$ cat src/rtl/cook_timer_seq.sv
// Microwave cook-timer sequencer: keypad m:ss BCD entry, 1 s countdown while run is high, timer_done at 0:00.
// Optional macro ADD30_EN enables key 4'hA as a saturating +30 s key.
module cook_timer_seq #(
  parameter int PRESCALE = 100
) (
  input  logic       clk,
  input  logic       reset,
  input  logic [3:0] keypad_data,
  input  logic       keypad_valid,
  input  logic       clearn,
  input  logic       run,
  output logic [3:0] min_ones,
  output logic [3:0] sec_tens,
  output logic [3:0] sec_ones,
  output logic       zero,
  output logic       timer_done
);
  localparam int PW = $clog2(PRESCALE);
  localparam logic [PW-1:0] PMAX = PW'(PRESCALE - 1);

  typedef enum logic [2:0] {IDLE, ENTRY, COUNT, PAUSE, DONE} state_t;
  typedef struct packed {
    logic [3:0] m;
    logic [3:0] t;
    logic [3:0] o;
  } bcd_t;

  state_t        state;
  bcd_t          cur;
  logic [PW-1:0] pre;

  logic tick, key_dig, key_add;
  bcd_t t_dec, t_new;

  // Never goes below 0:00; borrow chain runs ones -> tens -> minutes.
  function automatic bcd_t dec_1s(input bcd_t v);
    bcd_t r;
    r = v;
    if (v != '0) begin
      if (v.o != 4'd0) r.o = v.o - 4'd1;
      else begin
        r.o = 4'd9;
        if (v.t != 4'd0) r.t = v.t - 4'd1;
        else begin
          r.t = 4'd5;
          r.m = v.m - 4'd1;
        end
      end
    end
    return r;
  endfunction

`ifdef ADD30_EN
  function automatic bcd_t add_30s(input bcd_t v);
    bcd_t r;
    r = v;
    if (v.t >= 4'd3) begin
      if (v.m == 4'd9) r = '{m: 4'd9, t: 4'd5, o: 4'd9};
      else begin
        r.t = v.t - 4'd3;
        r.m = v.m + 4'd1;
      end
    end else r.t = v.t + 4'd3;
    return r;
  endfunction

  assign key_add = keypad_valid && (keypad_data == 4'hA) && (state != DONE);
`else
  assign key_add = 1'b0;
`endif

  // A digit is refused when it would push an invalid (>5) value into the tens place.
  assign key_dig = keypad_valid && (keypad_data <= 4'd9) && (cur.o <= 4'd5);
  assign tick    = (state == COUNT) && run && (pre == PMAX);

  always_comb begin
    t_dec = tick ? dec_1s(cur) : cur;
    t_new = t_dec;
`ifdef ADD30_EN
    if (key_add) t_new = add_30s(t_dec);
`endif
  end

  always_ff @(posedge clk or posedge reset) begin
    if (reset) begin
      state      <= IDLE;
      cur        <= '0;
      pre        <= '0;
      timer_done <= 1'b0;
    end else if (!clearn) begin
      state      <= IDLE;
      cur        <= '0;
      pre        <= '0;
      timer_done <= 1'b0;
    end else begin
      case (state)
        IDLE, ENTRY, DONE: begin
          if (state == ENTRY && run && !zero) begin
            state <= COUNT;
            pre   <= '0;
            cur   <= t_new;
          end else if (!run && key_dig) begin
            cur        <= {cur.t, cur.o, keypad_data};
            state      <= ENTRY;
            timer_done <= 1'b0;
          end else if (key_add) begin
            cur   <= t_new;
            state <= ENTRY;
          end
        end
        COUNT: begin
          cur <= t_new;
          if (!run) state <= PAUSE;
          else begin
            pre <= tick ? '0 : pre + 1'b1;
            if (t_new == '0) begin
              state      <= DONE;
              timer_done <= 1'b1;
            end
          end
        end
        PAUSE: begin
          cur <= t_new;
          if (run) state <= COUNT;
        end
        default: state <= IDLE;
      endcase
    end
  end

  assign min_ones = cur.m;
  assign sec_tens = cur.t;
  assign sec_ones = cur.o;
  assign zero     = (cur == '0);
endmodule
$ cat config.mk
export PLATFORM = asap7
export DESIGN_NAME = cook_timer_seq
export DESIGN_NICKNAME = d
export VERILOG_FILES = /design/src/rtl/cook_timer_seq.sv
export SDC_FILE = /design/constraint.sdc
export NUM_CORES = 1
export LEC_CHECK = 0
export BUFFER_PORTS_ARGS = -buffer_cell BUFx3_ASAP7_75t_R
export CAP_MARGIN = 20
export CORE_UTILIZATION = 59
export CORNER = WC
export DETAILED_ROUTE_END_ITERATION = 8
export PLACE_DENSITY_LB_ADDON = 0.05
export SYNTH_ARGS = -nofsm -noshare
export SYNTH_HDL_FRONTEND = slang
export SYNTH_SLANG_ARGS = --single-unit
$ cat constraint.sdc
# times in ps, capacitances in fF
create_clock -name clk -period 710 [get_ports clk]
set_input_delay 71 -clock clk [delete_from_list [all_inputs] [get_ports clk]]
set_output_delay 71 -clock clk [all_outputs]
set_load 2 [all_outputs]
==> impl_metrics.toml, run 1 <==
[worst_setup_path]
r2r_end = "min_ones[2]$_DFFE_PP0P_"
path_max_fanout = 13
path_class = "reg -> reg"
cp.required_ps = 758
setup.worst_path.start_class = "flip-flop"
arrival_ps = 635
end_kind = "flip-flop"
rr_worst_depth = 9
rr_startpoint = "sec_ones[1]$_DFFE_PP0P_"
r2r_setup_slack_ps = 122

[timing]
post-route-period-util_pct = 82.8
fin_crit_ps = 588
slew_headroom_pct = 52.1
setup_viol = 0
max_freq_ghz = 1.70
tns_ps = 0
holdWs_ps = 45.1
fin_skew_ps = 7.38
tightestPinTransition_ps = 153
fin_ws_ps = 122
drv_slew = 0
hold_viol = 0
rsz0062_at_grt = "no"

[routing]
drc_errors = 0
route.m4.wl_um = 47
drt_wl_total_um = 528
final_antenna_net_count = 0
wl_per_cell_um = 1.79
wl_m3_um = 273
drtPass1Iterations = 4
via_per_inst = 7.27
detail_route.iter0.violations = 48
wl_m2_um = 187
vias = 2145

[die]
start_util_pct = 60.8
die_width_um = 8.61
pin_count = 23
dieArea_um2 = 74.1
core_um2 = 42.3
dieHeight_um = 8.61
rows = 24

[yosys]
ys_async_sr_fraction_pct = 100
yosysWarningCount = 1
netlist_area_um2 = 25.7
yosysMostFrequentCell = "INVx1"
synth_area_per_cell_um2 = 0.123
synthCells = 209
synthTopCellsByCount = "INVx1 (29), DFFASRHQNx1 (23), OA21x2 (16)"
synth_top_cell_area_share_pct = 33.9
yosysTopAreaCell = "DFFASRHQNx1"
ys_types = 32
ys_seq_area_share_pct = 33.9
synthFlopType = "DFFASRHQNx1"
ys_top_cells_by_area = "DFFASRHQNx1 (34%), OA21x2 (6.3%), AO221x1 (5.1%), NAND2x1 (5.1%), INVx1 (4.9%)"
synth-seq-cells = 23

[clock_network]
clk_path_buf_depth = 2
cts_tree = "done"
cts_sinks = 23
clkLatencyLatePin_ps = 73
post-cts-setup-buffers = 0
clk_pin_slew_ps = 62
root_buffer = "BUFx2"
htree_levels = 1
numCtsBuffers = 3
cts_hold_buf = 0
cts.repair.resized = 0

[global_route]
grt_max_degree = 24
grt_overflow_total = 0
grt_pass1_wl_um = 869
grt_usage_pct = 8.89
grt_pass1_vias = 1951

[run_status]
status = "finished clean"

[placed_design]
place_hpwl_um = 405
gp_congestion = 0.511
portBuffers = 22
dp_slack_ps = 140
dpl_cell_area_um2 = 29.1

[finish]
final_nets = 257
area_growth_pct = 14.8
drive_above_1_share_pct = 29.1
fin_util_pct = 69.8
antenna_cells = 0
fin_area_um2 = 29.6

[pwr]
intPower_mw = 0.0851
clkPwrFrac_pct = 11.5
p_switching_mw = 0.0650
p_per_area_mw_per_mm2 = 5090
switching_share_pct = 43.2
combPwrFrac_pct = 59.9
p_leak_nw = 296
seqPwrFrac_pct = 28.6
vdd_ir_drop_max_mv = 1.07

[job]
drv_cap = 0

[worst_hold_path]
hp-class = "in -> async"
[worst max-delay path by stage]
stage / start / endpoint / cells past startpoint
after detailed placement: sec_tens[0]$_DFFE_PP0P_ / min_ones[2]$_DFFE_PP0P_ / 9
after CTS: sec_ones[2]$_DFFE_PP0P_ / min_ones[2]$_DFFE_PP0P_ / 9
after floorplan: state[1]$_DFFE_PP0P_ / state[2]$_DFFE_PP0P_ / 7
after global routing: sec_ones[1]$_DFFE_PP0P_ / min_ones[2]$_DFFE_PP0P_ / 9
final: sec_ones[1]$_DFFE_PP0P_ / min_ones[2]$_DFFE_PP0P_ / 9
after global placement: state[2]$_DFFE_PP0P_ / state[2]$_DFFE_PP0P_ / 7
[worst max-delay path, cell delays in order, from the launching register on]
cell,delay (ps)
DFFASRHQNx1,113
AND4x2,78
AND2x2,47
NAND2x1,30
INVx2,27
OA211x2,74
NAND2x2,31
NAND2x1,70
AO221x1,56
OA21x2,33
[metrics by stage]
step                      cells  power, mW
after detailed placement    291      0.132
after CTS                   295      0.150
after floorplan             231      0.117
after global routing        295      0.156
final                       295      0.150
after global placement      291      0.133
[state kept, by name, summed over array words and instances (netlist names)]
register    cells
state           3
sec_ones        4
pre             7
min_ones        4
timer_done      1
sec_tens        4
[layout make-up]
class	instances	area [um2]
multi-input cells	143	14.6
fillers	258	12.8
flip-flops and latches	23	8.72
repair buffers	23	2.00
well taps	48	1.40
inverters	31	1.39
tie cells	23	1.01
clock buffers	4	0.423
[routing by layer]
layer	vias to the layer above	part of all wire, %	global-route usage (%)
M6	0	0	0
M3	160	52	19.1
M4	25	8.9	1.32
M2	1160	35	19.3
M5	0	3.6	2.99
M1	800	-	-
M7	-	0	0
[layout by cell type (no fill, tap or decap), types with 2 or more instances in the layout]
cell type and count:
AND2x2 12, AND3x1 11, AND4x1 8, AND4x2 2, AO21x1 14, AO221x1 9
AO32x1 8, AOI21x1 4, BUFx2 4, BUFx3 22, DFFASRHQNx1 23, INVx1 29
INVx2 2, NAND2x1 15, NAND2x2 2, NOR2x1 5, OA211x2 2, OA21x2 16
OAI21x1 3, OAI22x1 3, OR2x2 5, OR3x1 12, OR4x1 2, OR5x1 4
TIEHIx1 23
[cell families after synthesis]
group	Yosys count	synth area share (%)
AO/OA/AOI/OAI	62	27.1
XOR/XNOR	1	0.623
adder cells (fa/ha/maj)	1	0.510
buffers and inverters	42	9.17
flip-flops	23	33.9
other	1	0.170
AND/OR/NAND/NOR	79	28.6
[power groups by stage]
| stage | Sequential [mW] | Clock [mW] | Combinational, mW |
|---|---|---|---|
| 2_1_floorplan | 0.0395 | 0 | 0.0779 |
| 3_3_place_gp | 0.0435 | 0 | 0.0891 |
| 3_5_place_dp | 0.0436 | 0 | 0.0889 |
| 4_1_cts | 0.0428 | 0.0176 | 0.0893 |
| 5_1_grt | 0.0438 | 0.0181 | 0.0939 |
| 6_report | 0.0430 | 0.0173 | 0.0902 |
(Power assumes the default switching activity.)
==> run 2: changes to the inputs <==
Settings changed: CORE_UTILIZATION 59 to 53.
Clock period 710 ps to 472 ps, I/O delays scaled along.
==> impl_metrics.toml, run 2 (same netlist as run 1, synthesis figures left out) <==
[worst_setup_path]
arrival_ps = 568
path_class = "reg -> reg"
path_max_fanout = 5
max_stage_delay_ps = 111
path_delay_family = "simple AND/OR/NAND/NOR gates"
path_buf_inv = 1
rr_startpoint = "pre[3]$_DFFE_PP0P_"
cp-startpoint = "pre[3]$_DFFE_PP0P_"
setup.worst_path.start_class = "flip-flop"
r2r_setup_slack_ps = -51
rr_worst_depth = 8
path_cells = "AND3x1, AND4x2, BUFx3, AND4x1, OAI22x1, OR3x1, OR5x1, AOI21x1"
cp.required_ps = 517
end_kind = "flip-flop"
r2r_end = "timer_done$_DFFE_PP0P_"
cpMaxStageDelayCell = "DFFASRHQNx1"

[timing]
slew_headroom_pct = 50.8
fin_crit_ps = 523
post-route-period-util_pct = 111
rsz0062_at_grt = "yes"
max_freq_ghz = 1.91
tightestPinTransition_ps = 157
fin_ws_ps = -51.1
tns_ps = -165
setup_viol = 4
holdWs_ps = 17.5
hold_viol = 0
drv_slew = 0
fin_skew_ps = 9.71

[die]
core_um2 = 46.7
dieArea_um2 = 80.5
pin_count = 23
start_util_pct = 55.2
die_width_um = 8.97
dieHeight_um = 8.97
rows = 25

[finish]
final_common_cell = "BUFx2"
area_growth_pct = 36.4
fill_cells = 288
antenna_cells = 0
largest_register_ffs = 7
fin_util_pct = 75.3
mostFrequentLayoutCells = "BUFx2 (62), BUFx3 (29), INVx1 (28)"
final_nets = 325
drive_above_1_share_pct = 45.7
regMostFlops = "pre"
instances_no_fill = 365
fin_area_um2 = 35.1

[routing]
drtPass1Iterations = 3
drc_errors = 0
via_per_inst = 6.63
final_antenna_net_count = 0
vias = 2421
drt_wl_total_um = 603
detail_route.iter0.violations = 60
wl_per_cell_um = 1.65

[job]
drv_cap = 0

[pwr]
seqPwrFrac_pct = 21.3
combPwrFrac_pct = 69.0
intPower_mw = 0.160
vdd_ir_drop_max_mv = 1.75
clkPwrFrac_pct = 9.8
p_per_area_mw_per_mm2 = 7720
switching_share_pct = 40.6
p_leak_nw = 409
p_switching_mw = 0.110

[clock_network]
cts_tree = "done"
cts_hold_buf = 0
cts_sinks = 23
clk_pin_slew_ps = 68
htree_levels = 1
clk_path_buf_depth = 2
numCtsBuffers = 3
clkLatencyLatePin_ps = 75
root_buffer = "BUFx2"

[placed_design]
dpl_cell_area_um2 = 33.8
gp_congestion = 0.550
dpl.cell_count = 351
place_hpwl_um = 479
portBuffers = 22

[global_route]
grt_pass1_vias = 2186
grt_max_degree = 24
grt_usage_pct = 9.49
grt_pass1_wl_um = 959
grt_overflow_total = 0

[run_status]
violations = "setup timing"
status = "finished with violations"

[worst_hold_path]
hp-class = "in -> async"
==> run 2: cell count changes in the layout (fill, tap and decap cells not counted), moves of 2 or more <==
| cell | change |
|---|---|
| BUFx3 | +7 |
| NAND2x1 | -2 |
| NAND2x2 | +2 |
| BUFx2 | +58 |
| BUFx6f | +3 |
==> run 2: tightest hold or removal path, delay by kind of cell <==
family	cells	cell delay, ps
buf+inv	3	107
==> run 2: area by class of cell <==
cell class / count / area, um2 / area share (%)
clock buffers: 4 / 0.423 / 1.20
inverters: 31 / 1.41 / 4.03
multi-input cells: 143 / 14.8 / 42.2
flip-flops and latches: 23 / 8.72 / 24.8
well taps: 50 / 1.46 / 4.15
tie cells: 23 / 1.01 / 2.87
repair buffers: 91 / 7.28 / 20.7
==> run 2: routing by layer <==
metal  global-route usage (%)  share of wire, %  wire [um]  up-vias
M1                          -                 -          -      936
M5                       2.69               3.0         18        0
M7                          0                 0          0        -
M2                       21.2                35        210     1310
M3                       20.2                52        315      156
M4                       1.73               9.8         59       19
M6                          0                 0          0        0
==> run 2: how the worst max path moves through the flow <==
stage,endpoint,slack (ps),depth (start not counted)
after floorplan,state[2]$_DFFE_PP0P_,-41,7
after global placement,timer_done$_DFFE_PP0P_,-37,7
after detailed placement,timer_done$_DFFE_PP0P_,-47,7
after CTS,timer_done$_DFFE_PP0P_,-46,7
after global routing,timer_done$_DFFE_PP0P_,-57,7
final,timer_done$_DFFE_PP0P_,-51,8
==> run 2: stage by stage <==
stage | total power, mW | setup slack [ps]
floorplan | 0.179 | -41.4
global route | 0.280 | -57.1
detailed placement | 0.235 | -46.6
finish | 0.271 | -51.1
CTS | 0.263 | -46.2
global placement | 0.235 | -37.3
==> run 2: power groups by stage <==
stage / registers (mW) / clock network (mW) / logic (mW)
after floorplan: 0.0594 / 0 / 0.119
after global placement: 0.0587 / 0 / 0.176
after detailed placement: 0.0589 / 0 / 0.177
final: 0.0576 / 0.0265 / 0.187
after global routing: 0.0582 / 0.0281 / 0.194
after CTS: 0.0577 / 0.0266 / 0.179
==> run 2: repair_timing <==
item	in CTS	in global routing
pin swaps	6	4
setup buffers	3	6
resized for setup	2	5
endpoints found under the setup margin	3	18
cloned	0	1
==> run 3: changes to the inputs <==
Settings changed: CORE_MARGIN set to 1.2, MAX_ROUTING_LAYER set to M5.
==> impl_metrics.toml, run 3 (same netlist as run 1, synthesis figures left out) <==
[finish]
largest_register_ffs = 7
final_nets = 328
regMostFlops = "pre"
instances_no_fill = 368
mostFrequentLayoutCells = "BUFx2 (64), BUFx3 (29), INVx1 (28)"
final_common_cell = "BUFx2"
area_growth_pct = 37.8
fin_area_um2 = 35.5
drive_above_1_share_pct = 46.5
antenna_cells = 0

[timing]
slew_headroom_pct = 34.6
tns_ps = -163
max_freq_ghz = 1.90
fin_ws_ps = -54.2
post-route-period-util_pct = 111
tightestPinTransition_ps = 209
fin_crit_ps = 526
setup_viol = 4
rsz0062_at_grt = "yes"
fin_skew_ps = 8.51
drv_slew = 0
hold_viol = 0

[clock_network]
clk_path_buf_depth = 2
root_buffer = "BUFx2"
numCtsBuffers = 3
clkLatencyLatePin_ps = 75
clk_pin_slew_ps = 67
cts_tree = "done"
cts_sinks = 23
htree_levels = 1

[pwr]
finalPower_mw = 0.270
p_per_area_mw_per_mm2 = 7600
p_leak_nw = 426
vdd_ir_drop_max_mv = 1.92

[routing]
via_per_inst = 6.74
drc_errors = 0
final_antenna_net_count = 0
drt_wl_total_um = 650
vias = 2479
drtPass1Iterations = 3
detail_route.iter0.violations = 35
wl_per_cell_um = 1.77

[worst_setup_path]
path_max_fanout = 5
setup.worst_path.start_class = "flip-flop"
end_kind = "flip-flop"
arrival_ps = 578
cp.required_ps = 524
path_class = "reg -> reg"

[die]
rows = 25
start_util_pct = 55.2
core_um2 = 46.7
dieArea_um2 = 87.8
die_width_um = 9.37
pin_count = 23
dieHeight_um = 9.37

[placed_design]
dp_slack_ps = -46.5
dpl_cell_area_um2 = 33.7
portBuffers = 22
dpl.cell_count = 350
gp_congestion = 0.614
place_hpwl_um = 492

[global_route]
grt_max_degree = 17
grt_pass1_vias = 2241
grt_pass1_wl_mm = 1.00
grt_overflow_total = 0
grt_usage_pct = 11.4

[run_status]
violations = "setup timing"
status = "finished with violations"

[job]
drv_cap = 0

[worst_hold_path]
hp-class = "in -> async"
==> run 3: final timing paths <==
path,from,endpoint,slack (ps),cells past startpoint
worst max-delay path,state[0]$_DFFE_PP0P_,state[2]$_DFFE_PP0P_,-54,7
worst min-delay path,reset,sec_tens[3]$_DFFE_PP0P_,10,2
worst max register to register,state[0]$_DFFE_PP0P_,state[2]$_DFFE_PP0P_,-54,7
worst min register to register,timer_done$_DFFE_PP0P_,timer_done$_DFFE_PP0P_,90,1
max in group asynchronous,reset,state[0]$_DFFE_PP0P_,327,3
min in group clk,clearn,state[1]$_DFFE_PP0P_,21,3
==> run 3: area by class of cell <==
cell class	instances	area, um2
Inverter	31	1.41
Fill cell	286	11.2
Clock buffer	4	0.423
Tie cell	23	1.01
Multi-Input combinational cell	143	14.9
Tap cell	50	1.46
Sequential cell	23	8.72
Timing Repair Buffer	94	7.54
==> run 3: routing by layer <==
| metal | vias up | wire length (um) | GRT usage (%) |
|---|---|---|---|
| M7 | - | 0 | - |
| M6 | 0 | 0 | - |
| M5 | 0 | 15 | 2.18 |
| M4 | 22 | 54 | 1.12 |
| M3 | 183 | 350 | 20.2 |
| M2 | 1332 | 228 | 18.4 |
| M1 | 942 | - | - |
==> run 3: power by group <==
| group | total, mW | leakage (nW) | internal, mW | switching, mW |
|---|---|---|---|---|
| registers | 0.0574 | 46.4 | 0.0494 | 0.00786 |
| logic | 0.186 | 372 | 0.0965 | 0.0887 |
| clock network | 0.0267 | 7.07 | 0.0121 | 0.0145 |
| total | 0.270 | 426 | 0.158 | 0.111 |
==> run 3: worst max-delay path: stages (launching register included) <==
cell         delay, ps
DFFASRHQNx1        117
NAND2x2             20
OR5x1               93
OR3x1               51
AO32x1              49
OR5x1               59
OR5x1               91
AOI21x1             24
==> run 3: repair_timing <==
| item | 4_1_cts | 5_1_grt |
|---|---|---|
| gates cloned | 0 | 2 |
| hold buffers | 0 | 0 |
| resized for setup | 3 | 9 |
| endpoints found under the setup margin | 4 | 16 |
| pin swaps | 5 | 5 |
| setup buffers | 10 | 4 |
==> run 3: through the flow <==
stage | hold WS (ps) | util (%)
after floorplan | 78.2 | -
after global placement | 92.2 | 72.2
after detailed placement | 93.9 | 72.2
after CTS | 12.3 | 74.7
after global routing | 14.6 | 76.1
final | 10.2 | 76.1
